`config.mk`:
```
export PLATFORM = ihp-sg13g2
export DESIGN_NAME = nibble_serial_adder
export DESIGN_NICKNAME = d
export VERILOG_FILES = /design/src/rtl/nibble_serial_adder_pkg.sv /design/src/rtl/nibble_serial_adder_ripplecarry_4b.sv /design/src/rtl/nibble_serial_adder.sv
export SDC_FILE = /design/constraint.sdc
export NUM_CORES = 1
export LEC_CHECK = 0
export ABC_AREA = 0
export BUFFER_PORTS_ARGS = -buffer_cell sg13g2_buf_2
export CORE_AREA = 20 20 120 123
export DETAILED_ROUTE_END_ITERATION = 16
export DIE_AREA = 0 0 140 143
export PLACE_DENSITY = 0.68
export SLEW_MARGIN = 20
export SYNTH_ARGS = -nofsm -noshare
export SYNTH_HDL_FRONTEND = slang
export SYNTH_SLANG_ARGS = --single-unit
```
`constraint.sdc`:
```
create_clock -name clk -period 1.3 [get_ports clk]
set_input_delay 0 -clock clk [delete_from_list [all_inputs] [get_ports clk]]
set_output_delay 0 -clock clk [all_outputs]
set_load 0.02 [all_outputs]
```
`src/rtl/nibble_serial_adder_pkg.sv`:
```
// Shared types and constants for the nibble-serial adder and its 4-bit stage.
package nibble_serial_adder_pkg;

    localparam int NIBBLE_W = 4;

    typedef enum logic [1:0] {
        IDLE = 2'd0,
        RUN  = 2'd1,
        DONE = 2'd2
    } state_t;

endpackage : nibble_serial_adder_pkg

```
`src/rtl/nibble_serial_adder_ripplecarry_4b.sv`:
```
// Purely combinational 4-bit ripple-carry adder stage.
module ripplecarry_4b (
    input  logic [3:0] i_a,
    input  logic [3:0] i_b,
    input  logic       i_cin,
    output logic [3:0] o_sum,
    output logic       o_cout
);

    // Separate scalar carries keep the ripple chain free of a self-referencing vector.
    logic w_c1;
    logic w_c2;
    logic w_c3;

    assign o_sum[0] = i_a[0] ^ i_b[0] ^ i_cin;
    assign w_c1     = (i_a[0] & i_b[0]) | (i_cin & (i_a[0] ^ i_b[0]));
    assign o_sum[1] = i_a[1] ^ i_b[1] ^ w_c1;
    assign w_c2     = (i_a[1] & i_b[1]) | (w_c1 & (i_a[1] ^ i_b[1]));
    assign o_sum[2] = i_a[2] ^ i_b[2] ^ w_c2;
    assign w_c3     = (i_a[2] & i_b[2]) | (w_c2 & (i_a[2] ^ i_b[2]));
    assign o_sum[3] = i_a[3] ^ i_b[3] ^ w_c3;
    assign o_cout   = (i_a[3] & i_b[3]) | (w_c3 & (i_a[3] ^ i_b[3]));

endmodule : ripplecarry_4b

```
`src/rtl/nibble_serial_adder.sv`:
```
// WIDTH-bit adder that streams one nibble per clock through a single 4-bit
// ripple-carry stage, with valid/ready handshakes on operands and result.
module nibble_serial_adder
    import nibble_serial_adder_pkg::*;
#(
    parameter int WIDTH = 16
) (
    input  logic             clk,
    input  logic             rst,
    input  logic             in_valid,
    output logic             in_ready,
    input  logic [WIDTH-1:0] a,
    input  logic [WIDTH-1:0] b,
    input  logic             cin,
    output logic             out_valid,
    input  logic             out_ready,
    output logic [WIDTH-1:0] sum,
    output logic             cout
);

    localparam int N     = WIDTH / NIBBLE_W;
    localparam int IDX_W = (N > 1) ? $clog2(N) : 1;

    state_t r_state;
    state_t w_state_next;

    logic [WIDTH-1:0] r_op_a;
    logic [WIDTH-1:0] r_op_b;
    logic             r_carry;
    logic [IDX_W-1:0] r_idx;
    logic [WIDTH-1:0] r_sum;
    logic             r_cout;

    logic                      w_accept;
    logic                      w_run;
    logic                      w_last;
    logic [NIBBLE_W-1:0]       w_nib_sum;
    logic                      w_nib_cout;
    logic [WIDTH+NIBBLE_W-1:0] w_sum_cat;

    ripplecarry_4b u_rca (
        .i_a    (r_op_a[NIBBLE_W-1:0]),
        .i_b    (r_op_b[NIBBLE_W-1:0]),
        .i_cin  (r_carry),
        .o_sum  (w_nib_sum),
        .o_cout (w_nib_cout)
    );

    assign w_last    = (r_idx == IDX_W'(N - 1));
    // New nibble enters at the MSB end; the slice also works when WIDTH == 4.
    assign w_sum_cat = {w_nib_sum, r_sum};

    // NOTE: sequential state uses non-blocking assignments so every register
    // samples pre-edge values regardless of block evaluation order.
    always_ff @(posedge clk or posedge rst) begin
        if (rst) begin
            r_state <= IDLE;
        end else begin
            r_state <= w_state_next;
        end
    end

    // NOTE: every output of this block gets a default first, so no path
    // through the case statement can infer a latch.
    always_comb begin
        w_state_next = r_state;
        in_ready     = 1'b0;
        out_valid    = 1'b0;
        w_accept     = 1'b0;
        w_run        = 1'b0;
        case (r_state)
            IDLE: begin
                in_ready = 1'b1;
                if (in_valid) begin
                    w_accept     = 1'b1;
                    w_state_next = RUN;
                end
            end
            RUN: begin
                w_run = 1'b1;
                if (w_last) begin
                    w_state_next = DONE;
                end
            end
            DONE: begin
                out_valid = 1'b1;
                if (out_ready) begin
                    w_state_next = IDLE;
                end
            end
            default: w_state_next = IDLE;
        endcase
    end

    always_ff @(posedge clk or posedge rst) begin
        if (rst) begin
            r_op_a  <= '0;
            r_op_b  <= '0;
            r_carry <= 1'b0;
            r_idx   <= '0;
            r_sum   <= '0;
            r_cout  <= 1'b0;
        end else if (w_accept) begin
            r_op_a  <= a;
            r_op_b  <= b;
            r_carry <= cin;
            r_idx   <= '0;
        end else if (w_run) begin
            r_op_a  <= r_op_a >> NIBBLE_W;
            r_op_b  <= r_op_b >> NIBBLE_W;
            r_carry <= w_nib_cout;
            r_idx   <= r_idx + IDX_W'(1);
            r_sum   <= w_sum_cat[WIDTH+NIBBLE_W-1:NIBBLE_W];
            if (w_last) begin
                r_cout <= w_nib_cout;
            end
        end
    end

    assign sum  = r_sum;
    assign cout = r_cout;

endmodule : nibble_serial_adder

```
==> results of run 1 <==
[synthesized netlist by cell type (all sizes together)]
| cell type | instances | area (µm²) |
|---|---|---|
| inv | 3 | 18.1 |
| or2 | 3 | 27.2 |
| nor2 | 9 | 72.6 |
| a221oi | 1 | 14.5 |
| nand3 | 3 | 27.2 |
| xnor2 | 6 | 87.1 |
| a21o | 1 | 12.7 |
| nand2b | 3 | 27.2 |
| a22oi | 24 | 260 |
| buf | 12 | 107 |
| nand2 | 73 | 530 |
| xor2 | 3 | 43.5 |
| a21oi | 4 | 36.3 |
| dfrbpq | 54 | 2650 |
| and2 | 1 | 9.07 |
| nor3 | 1 | 9.07 |
| mux2 | 12 | 218 |
| nor2b | 3 | 27.2 |
| o21ai | 20 | 181 |
[critical path: stages, from the launching register on]
cell,delay (ns)
dfrbpq_1,0.22
nand2b_1,0.12
nor2_2,0.11
buf_1,0.18
buf_1,0.20
a22oi_1,0.10
nand2_1,0.04
[through the flow]
stage	hold slack [ns]	cells	utilization	setup slack [ns]
2_1_floorplan	0.0956	236	-	0.146
3_3_place_gp	0.160	307	0.505	0.239
3_5_place_dp	0.165	307	0.505	0.195
4_1_cts	0.0644	353	0.578	0.176
5_1_grt	0.0616	353	0.578	0.0796
6_report	0.0614	353	0.578	0.199
[cells by family (layout without fill, tap and decap cells)]
kind of cell,after synthesis,after routing,share of synthesized area
DFF,54,54,0.608
xor gates and xnor gates,9,9,0.0300
muxes,12,12,0.0500
and+or+nand+nor,96,96,0.168
buffers and inverters,15,132,0.0288
AOI/OAI and AO/OA,50,50,0.116
[power by group]
| group | total, µW | internal [µW] | switching (µW) |
|---|---|---|---|
| logic | 2000 | 953 | 1050 |
| registers | 3600 | 3270 | 329 |
| clock network | 595 | 260 | 335 |
| total | 6200 | 4490 | 1710 |
[placed cells by master, fill, tap and decap left out, drive strengths merged]
cell         netlist  final
a21o               1      1
a21oi              4      4
a221oi             1      1
a22oi             24     24
and2               1      1
buf               12     92
dfrbpq            54     54
dlygate4sd3        0     35
inv                3      5
mux2              12     12
nand2             73     73
nand2b             3      3
nand3              3      3
nor2               9      9
nor2b              3      3
nor3               1      1
o21ai             20     20
or2                3      3
xnor2              6      6
xor2               3      3
[per-layer routing]
metal	GRT usage	vias up
Metal4	0	0
Metal1	-	1077
Metal5	0	-
Metal2	0.152	897
Metal3	0.0886	14
[final timing paths]
path	to	slack, ns	start
setup reg to reg	r_op_b[2]	0.20	r_state[1]
max in group asynchronous	sum[5]	0.81	rst
hold / removal	sum[11]	0.06	rst
min in group clk	cout	0.29	cout
hold reg to reg	cout	0.29	cout
setup / recovery	r_op_b[2]	0.20	r_state[1]
[layout make-up]
cell class	count	area, µm²	share of cell area
repair buffers	118	1280	0.226
multi-input cells	167	1580	0.279
clock buffers	9	131	0.0230
flip-flops and latches	54	2650	0.466
inverters	3	18.1	0.00320
clock inverters	2	10.9	0.00192
[flip-flops by register name, summed over array words and instances (netlist names)]
register / flops
r_op_b: 16
r_carry: 1
r_op_a: 16
cout: 1
r_state: 2
r_idx: 2
sum: 16
==> metrics.yaml, run 1 <==
drv_fanout: 0
dieArea_mm2: 0.0200
clkSlewWorstSetupHoldPaths_ns: 0.05
place_area_mm2: 0.00496
cts_tree: "built"
leakagePower_uw: 0.301
worstPathArrival_ns: 1.22
via_per_inst: 5.63
slew_headroom: 0.918
grt_pass1_vias: 2091
required_ns: 1.42
cts.sinks: 54
cts_buffers: 9
grt_usage: 0.0580
yosys.cell_types.count: 23
synth_area_mm2: 0.00435
hold_buffers: 35
synth_nets: 273
power.density_mw_per_mm2: 1090
core_region_area_mm2: 0.00981
dieWidth_um: 140
grt_pass1_wl_um: 13000
finalPower_uw: 6200
grt_overflow_total: 0
nWellTaps: 0
worstSetupStartpointType: "flip-flop"
period_minus_slack_ns: 1.10
path_class: "reg2reg"
gp_congestion: 0.514
die_h_um: 143
setup_viol: 0
ys_ff_latch: 54
htree_levels: 3
fillers: 499
metal4_wirelength_um: 88
drv_slew: 0
synthCells: 236
drt_wl_total_um: 8190
wl_per_cell_um: 23.2
worstPathMaxFanout: 8
clockBufferDepth: 2
r2r_cells: 6
clk_root_buffer_cell: "buf_4"
hp-class: "in2async"
syn_avg_cell_area_um2: 18.5
fin_skew_ns: 0.00484
antenna_cells: 0
first_pass_iters: 4
finalNetCount: 390
initial_utilization: 0.444
cp-end-kind: "flip-flop"
io_pins: 56
worst_slew_pin_slew_ns: 0.205
seq_area_frac_synth: 0.608
finalCritPeriodShare: 0.847
rsz0062_at_grt: "false"
antenna_found_initial: 0
antenna_left: 0
hold_viol_final: 0
portBuffers: 55
cts_resized: 0
wl_metal2_um: 4400
drive_above_1_share: 0.204
clk-insertion-delay-late_ns: 0.23
vdd_drop_max_uv: 8350
timing.fmax_mhz: 908
highest_layer: "Metal4"
drc: 0
status: "completed"
synth_warnings: 1
dr_wl_metal3_um: 3700
grt_max_degree: 9
cts_setup_buffers: 0
area_growth_pct: 30.2
final_cell_area_mm2: 0.00567
drt_iter0_drc: 87
hpwl_um: 6080
vias: 1988
fin_tns_setup_ns: 0
drv_cap: 0
num_rows: 26
(Power assumes the default switching activity.)
==> run 2, diff against run 1 <==
--- a/config.mk
+++ b/config.mk
@@ -10,7 +10,7 @@
 export CORE_AREA = 20 20 120 123
 export DETAILED_ROUTE_END_ITERATION = 16
 export DIE_AREA = 0 0 140 143
-export PLACE_DENSITY = 0.68
+export PLACE_DENSITY = 0.71
 export SLEW_MARGIN = 20
 export SYNTH_ARGS = -nofsm -noshare
 export SYNTH_HDL_FRONTEND = slang
==> constraint.sdc (replaced) <==
create_clock -name clk -period 1.01 [get_ports clk]
set_input_delay 0 -clock clk [delete_from_list [all_inputs] [get_ports clk]]
set_output_delay 0 -clock clk [all_outputs]
set_load 0.02 [all_outputs]
==> metrics.yaml, run 2 (synthesis results as in run 1) <==
crit_cells: 6  # unchanged
critPathSlowestCell: "dfrbpq_2"  # was dfrbpq_1
worstPathArrival_ns: 1.05  # was 1.22 ns
grt_overflow_total: 0  # unchanged
antenna_found_initial: 0  # unchanged
cts_tree: "built"  # unchanged
num_rows: 26  # unchanged
finalCritPeriodShare: 0.947  # was 0.847
timing.fmax_mhz: 1050  # was 908 MHz
io_pins: 56  # unchanged
power.density_mw_per_mm2: 1430  # was 1090 mW/mm²
die_h_um: 143  # unchanged
drc: 0  # unchanged
status: "completed"  # unchanged
clk_root_buffer_cell: "buf_4"  # unchanged
metal4_wirelength_um: 176  # was 88 µm
gp_congestion: 0.526  # was 0.514
hp-class: "in2async"  # unchanged
hpwl_um: 6050  # was 6080 µm
antenna_left: 0  # unchanged
grt_usage: 0.0595  # was 0.0580
dieArea_mm2: 0.0200  # unchanged
endpoint: "r_op_a[12]"  # was r_op_b[2]
hold_slack_ns: 0.0354  # was 0.0614 ns
crit_start: "r_state[1]"  # unchanged
drive_above_1_share: 0.244  # was 0.204
fin_tns_setup_ns: 0  # unchanged
path_buf_inv: 2  # unchanged
nWellTaps: 0  # unchanged
slew_headroom: 0.908  # was 0.918
drv_cap: 0  # unchanged
period_minus_slack_ns: 0.957  # was 1.10 ns
drt_iter0_drc: 113  # was 87
grt_pass1_wl_um: 13100  # was 13,000 µm
worstPathCellList: "nand2b_1, nor2_2, buf_8, buf_2, nand2_1, o21ai_1"  # was nand2b_1, nor2_2, buf_1, buf_1, a22oi_1, nand2_1
grt_pass1_vias: 2140  # was 2,091
cp-end-kind: "flip-flop"  # unchanged
rsz0062_at_grt: "false"  # unchanged
cts_setup_buffers: 0  # unchanged
dieWidth_um: 140  # unchanged
finalNetCount: 398  # was 390
portBuffers: 55  # unchanged
clkSlewWorstSetupHoldPaths_ns: 0.05  # about the same
via_per_inst: 5.68  # was 5.63
reg2reg_from: "r_state[1]"  # unchanged
cts.sinks: 54  # unchanged
path_class: "reg2reg"  # unchanged
required_ns: 1.10  # was 1.42 ns
wl_per_cell_um: 23.4  # was 23.2 µm
vias: 2050  # was 1,988
setup_viol: 0  # unchanged
antenna_cells: 0  # unchanged
wl_metal2_um: 4600  # was 4400 µm
r2r_cells: 6  # unchanged
hold_viol_final: 0  # unchanged
core_region_area_mm2: 0.00981  # unchanged
clockBufferDepth: 2  # unchanged
worst_slew_pin_slew_ns: 0.232  # was 0.205 ns
drv_fanout: 0  # unchanged
slowest_delay_ns: 0.21  # was 0.22 ns
cts_buffers: 9  # unchanged
vdd_drop_max_uv: 12500  # was 8350 µV
reg2reg_to: "r_op_a[12]"  # was r_op_b[2]
leakagePower_uw: 0.291  # was 0.301 µW
worstSetupStartpointType: "flip-flop"  # unchanged
finalPower_uw: 8390  # was 6200 µW
reg2reg_slack_ns: 0.05  # was 0.20 ns
first_pass_iters: 4  # unchanged
initial_utilization: 0.444  # unchanged
final_cell_mix: "73 x nand2_1, 64 x buf_2, 53 x dfrbpq_1"  # was 73 x nand2_1, 60 x buf_2, 54 x dfrbpq_1
worstPathMaxFanout: 8  # unchanged
dr_wl_metal3_um: 3670  # was 3700 µm
drt_wl_total_um: 8450  # was 8190 µm
drv_slew: 0  # unchanged
clk-insertion-delay-late_ns: 0.23  # about the same
layout.cells.most_common: "nand2_1"  # unchanged
fin_skew_ns: 0.00324  # was 0.00484 ns
htree_levels: 3  # unchanged
grt_max_degree: 9  # unchanged
path_delay_family: "simple AND/OR/NAND/NOR gates"  # was buffers and inverters
area_growth_pct: 34.7  # was 30.2%
## run 2: cell count changes in the layout (fill, tap and decap cells not counted), sizes merged
cell | previous run | this run
buf | 92 | 100
## run 2: how the worst min path moves through the flow
stage | startpoint | to | slack [ns]
2_1_floorplan | a[12] | r_op_a[12] | 0.1
4_1_cts | rst | sum[7] | 0.02
3_5_place_dp | a[14] | r_op_a[14] | 0.16
5_1_grt | rst | sum[10] | 0.03
6_report | rst | sum[7] | 0.04
3_3_place_gp | b[13] | r_op_b[13] | 0.16
## run 2: report_power, final
group	switching [µW]	internal (µW)
registers	373	4220
clock network	430	334
logic	1470	1560
total	2270	6120
## run 2: per-layer routing
layer	share of wire	vias to the layer above	global-route usage
Metal4	0.021	0	0.000721
Metal3	0.43	36	0.0881
Metal1	-	1092	-
Metal5	0	-	0
Metal2	0.54	922	0.159
## run 2: through the flow
stage | worst slack (ns) | util | cells | area [µm²]
6_report | 0.0534 | 0.598 | 361 | 5870
5_1_grt | 0.00636 | 0.598 | 361 | 5870
4_1_cts | 0.0490 | 0.595 | 361 | 5840
3_5_place_dp | 0.0683 | 0.523 | 315 | 5130
3_3_place_gp | 0.0689 | 0.523 | 315 | 5130
2_1_floorplan | 0.137 | - | 236 | 4360
## run 2: area by class of cell
class | instances | area (µm²)
clock buffer | 9 | 131
fill | 502 | 3950
timing repair buffer | 126 | 1470
sequential | 54 | 2650
multi-input combinational | 167 | 1590
inverter | 3 | 20.0
clock inverter | 2 | 10.9
## run 2: timing repair
item | CTS | global route
endpoints found under the setup margin | 0 | 15
gates resized for setup | 0 | 5
hold buffers | 35 | 0
endpoints found under the hold margin | 35 | 0
==> run 3, diff against run 2 <==
--- a/config.mk
+++ b/config.mk
@@ -10,7 +10,9 @@
 export CORE_AREA = 20 20 120 123
 export DETAILED_ROUTE_END_ITERATION = 16
 export DIE_AREA = 0 0 140 143
+export GPL_TIMING_DRIVEN = 0
 export PLACE_DENSITY = 0.71
+export SKIP_LAST_GASP = 1
 export SLEW_MARGIN = 20
 export SYNTH_ARGS = -nofsm -noshare
 export SYNTH_HDL_FRONTEND = slang
==> metrics.yaml, run 3 (synthesis results as in run 1) <==
status: "completed"  # unchanged
power.density_mw_per_mm2: 1440  # was 1430 mW/mm²
setup_viol: 0  # unchanged
path_class: "reg2reg"  # unchanged
grt_max_degree: 9  # unchanged
required_ns: 1.12  # was 1.10 ns
num_rows: 26  # unchanged
period_minus_slack_ns: 0.959  # was 0.957 ns
fillers: 497  # was 502
rsz0062_at_grt: "true"  # was false
nWellTaps: 0  # unchanged
antenna_cells: 0  # unchanged
gp_congestion: 0.515  # was 0.526
first_pass_iters: 4  # unchanged
clkSlewWorstSetupHoldPaths_ns: 0.05  # about the same
drive_above_1_share: 0.268  # was 0.244
cts_buffers: 9  # unchanged
crit_start: "r_state[1]"  # unchanged
portBuffers: 55  # unchanged
timing.fmax_mhz: 1040  # was 1050 MHz
drt_iter0_drc: 147  # was 113
reg2reg_from: "r_state[1]"  # unchanged
drv_slew: 0  # unchanged
finalNetCount: 410  # was 398
wl_metal2_um: 4930  # was 4600 µm
clk-insertion-delay-late_ns: 0.23  # about the same
worstPathCellList: "nand2b_2, nor2_2, nor2_2, buf_2, buf_8, nand2_1, nand2_1"  # was nand2b_1, nor2_2, buf_8, buf_2, nand2_1, o21ai_1
worst_slew_pin_slew_ns: 0.243  # was 0.232 ns
drv_fanout: 0  # unchanged
path_buf_inv: 2  # unchanged
hp-class: "in2async"  # unchanged
critPathSlowestCell: "dfrbpq_2"  # unchanged
cts.sinks: 54  # unchanged
clockBufferDepth: 2  # unchanged
grt_pass1_wl_um: 13800  # was 13,100 µm
antenna_found_initial: 0  # unchanged
leakagePower_uw: 0.286  # was 0.291 µW
worstPathMaxFanout: 8  # unchanged
io_pins: 56  # unchanged
pre_cts_slack_ns: -0.276  # was 0.0683 ns
grt_overflow_total: 0  # unchanged
vdd_drop_max_uv: 20500  # was 12,500 µV
dr_wl_metal3_um: 3990  # was 3670 µm
wl_per_cell_um: 24.5  # was 23.4 µm
worstSetupStartpointType: "flip-flop"  # unchanged
hold_slack_ns: 0.0937  # was 0.0354 ns
drc: 0  # unchanged
via_per_inst: 5.70  # was 5.68
area_growth_pct: 37.1  # was 34.7%
slew_headroom: 0.903  # was 0.908
cts_tree: "built"  # unchanged
grt_usage: 0.0620  # was 0.0595
metal4_wirelength_um: 230  # was 176 µm
stdcell_count: 373  # was 361
dieArea_mm2: 0.0200  # unchanged
slowest_delay_ns: 0.22  # was 0.21 ns
reg2reg_slack_ns: 0.05  # about the same
path_delay_family: "simple AND/OR/NAND/NOR gates"  # unchanged
grt_pass1_vias: 2200  # was 2,140
core_region_area_mm2: 0.00981  # unchanged
initial_utilization: 0.444  # unchanged
dieWidth_um: 140  # unchanged
htree_levels: 3  # unchanged
dp.cells: 312  # was 315
cp-end-kind: "flip-flop"  # unchanged
worstPathArrival_ns: 1.07  # was 1.05 ns
fin_skew_ns: 0.00305  # was 0.00324 ns
die_h_um: 143  # unchanged
clk_root_buffer_cell: "buf_4"  # unchanged
antenna_left: 0  # unchanged
drv_cap: 0  # unchanged
layout.cells.most_common: "nand2_1"  # unchanged
hpwl_um: 6430  # was 6050 µm
finalCritPeriodShare: 0.950  # was 0.947
hold_viol_final: 0  # unchanged
layout_setup_ws_ns: 0.0506  # was 0.0534 ns
final_cell_mix: "69 x nand2_1, 68 x buf_2, 50 x dfrbpq_1"  # was 73 x nand2_1, 64 x buf_2, 53 x dfrbpq_1
drt_wl_total_um: 9150  # was 8450 µm
vias: 2125  # was 2,050
run 3: worst paths after layout:
check                             end  cells past startpoint
setup / recovery           r_op_b[11]                      7
hold / removal                 sum[7]                      3
setup reg to reg           r_op_b[11]                      7
hold reg to reg            r_op_a[10]                      2
max in group asynchronous  r_op_a[13]                      5
min in group clk           r_op_a[10]                      2
run 3: layout make-up:
type                       count  area [µm²]  area share
sequential                    54        2650       0.444
inverter                       3        20.0     0.00334
clock buffer                   9         131      0.0219
multi-input combinational    167        1600       0.269
buffer                        12         112      0.0188
clock inverter                 2        10.9     0.00182
timing repair buffer         126        1440       0.241
run 3: power breakdown:
part           switching (µW)  internal [µW]
Combinational            1540           1620
Clock                     433            334
Sequential                415           4230
run 3: worst min-delay path: stages:
cell   delay [ns]
buf_2        0.06
inv_2        0.04
buf_1        0.11
run 3: repair_timing:
item / 4_1_cts / 5_1_grt
gates resized for setup: 18 / 18
hold buffers: 35 / 0
endpoints found under the hold margin: 35 / 0
setup endpoints to repair: 41 / 38
pin swaps: 2 / 2
setup buffers: 7 / 8
run 3: through the flow:
stage | power, µW | utilization | setup TNS (ns) | instance area, µm²
after floorplan | 6420 | - | 0 | 4360
after global placement | 7110 | 0.495 | -0.000223 | 4860
after detailed placement | 7320 | 0.510 | -5.34 | 5010
after CTS | 8350 | 0.594 | 0 | 5820
after global routing | 9030 | 0.608 | -0.0986 | 5970
final | 8570 | 0.608 | 0 | 5970
run 3: layer usage:
metal / vias to the layer above / part of all wire / GRT usage
Metal5: - / 0 / 0
Metal2: 949 / 0.54 / 0.163
Metal4: 0 / 0.025 / 0
Metal3: 51 / 0.44 / 0.0948
Metal1: 1125 / - / -
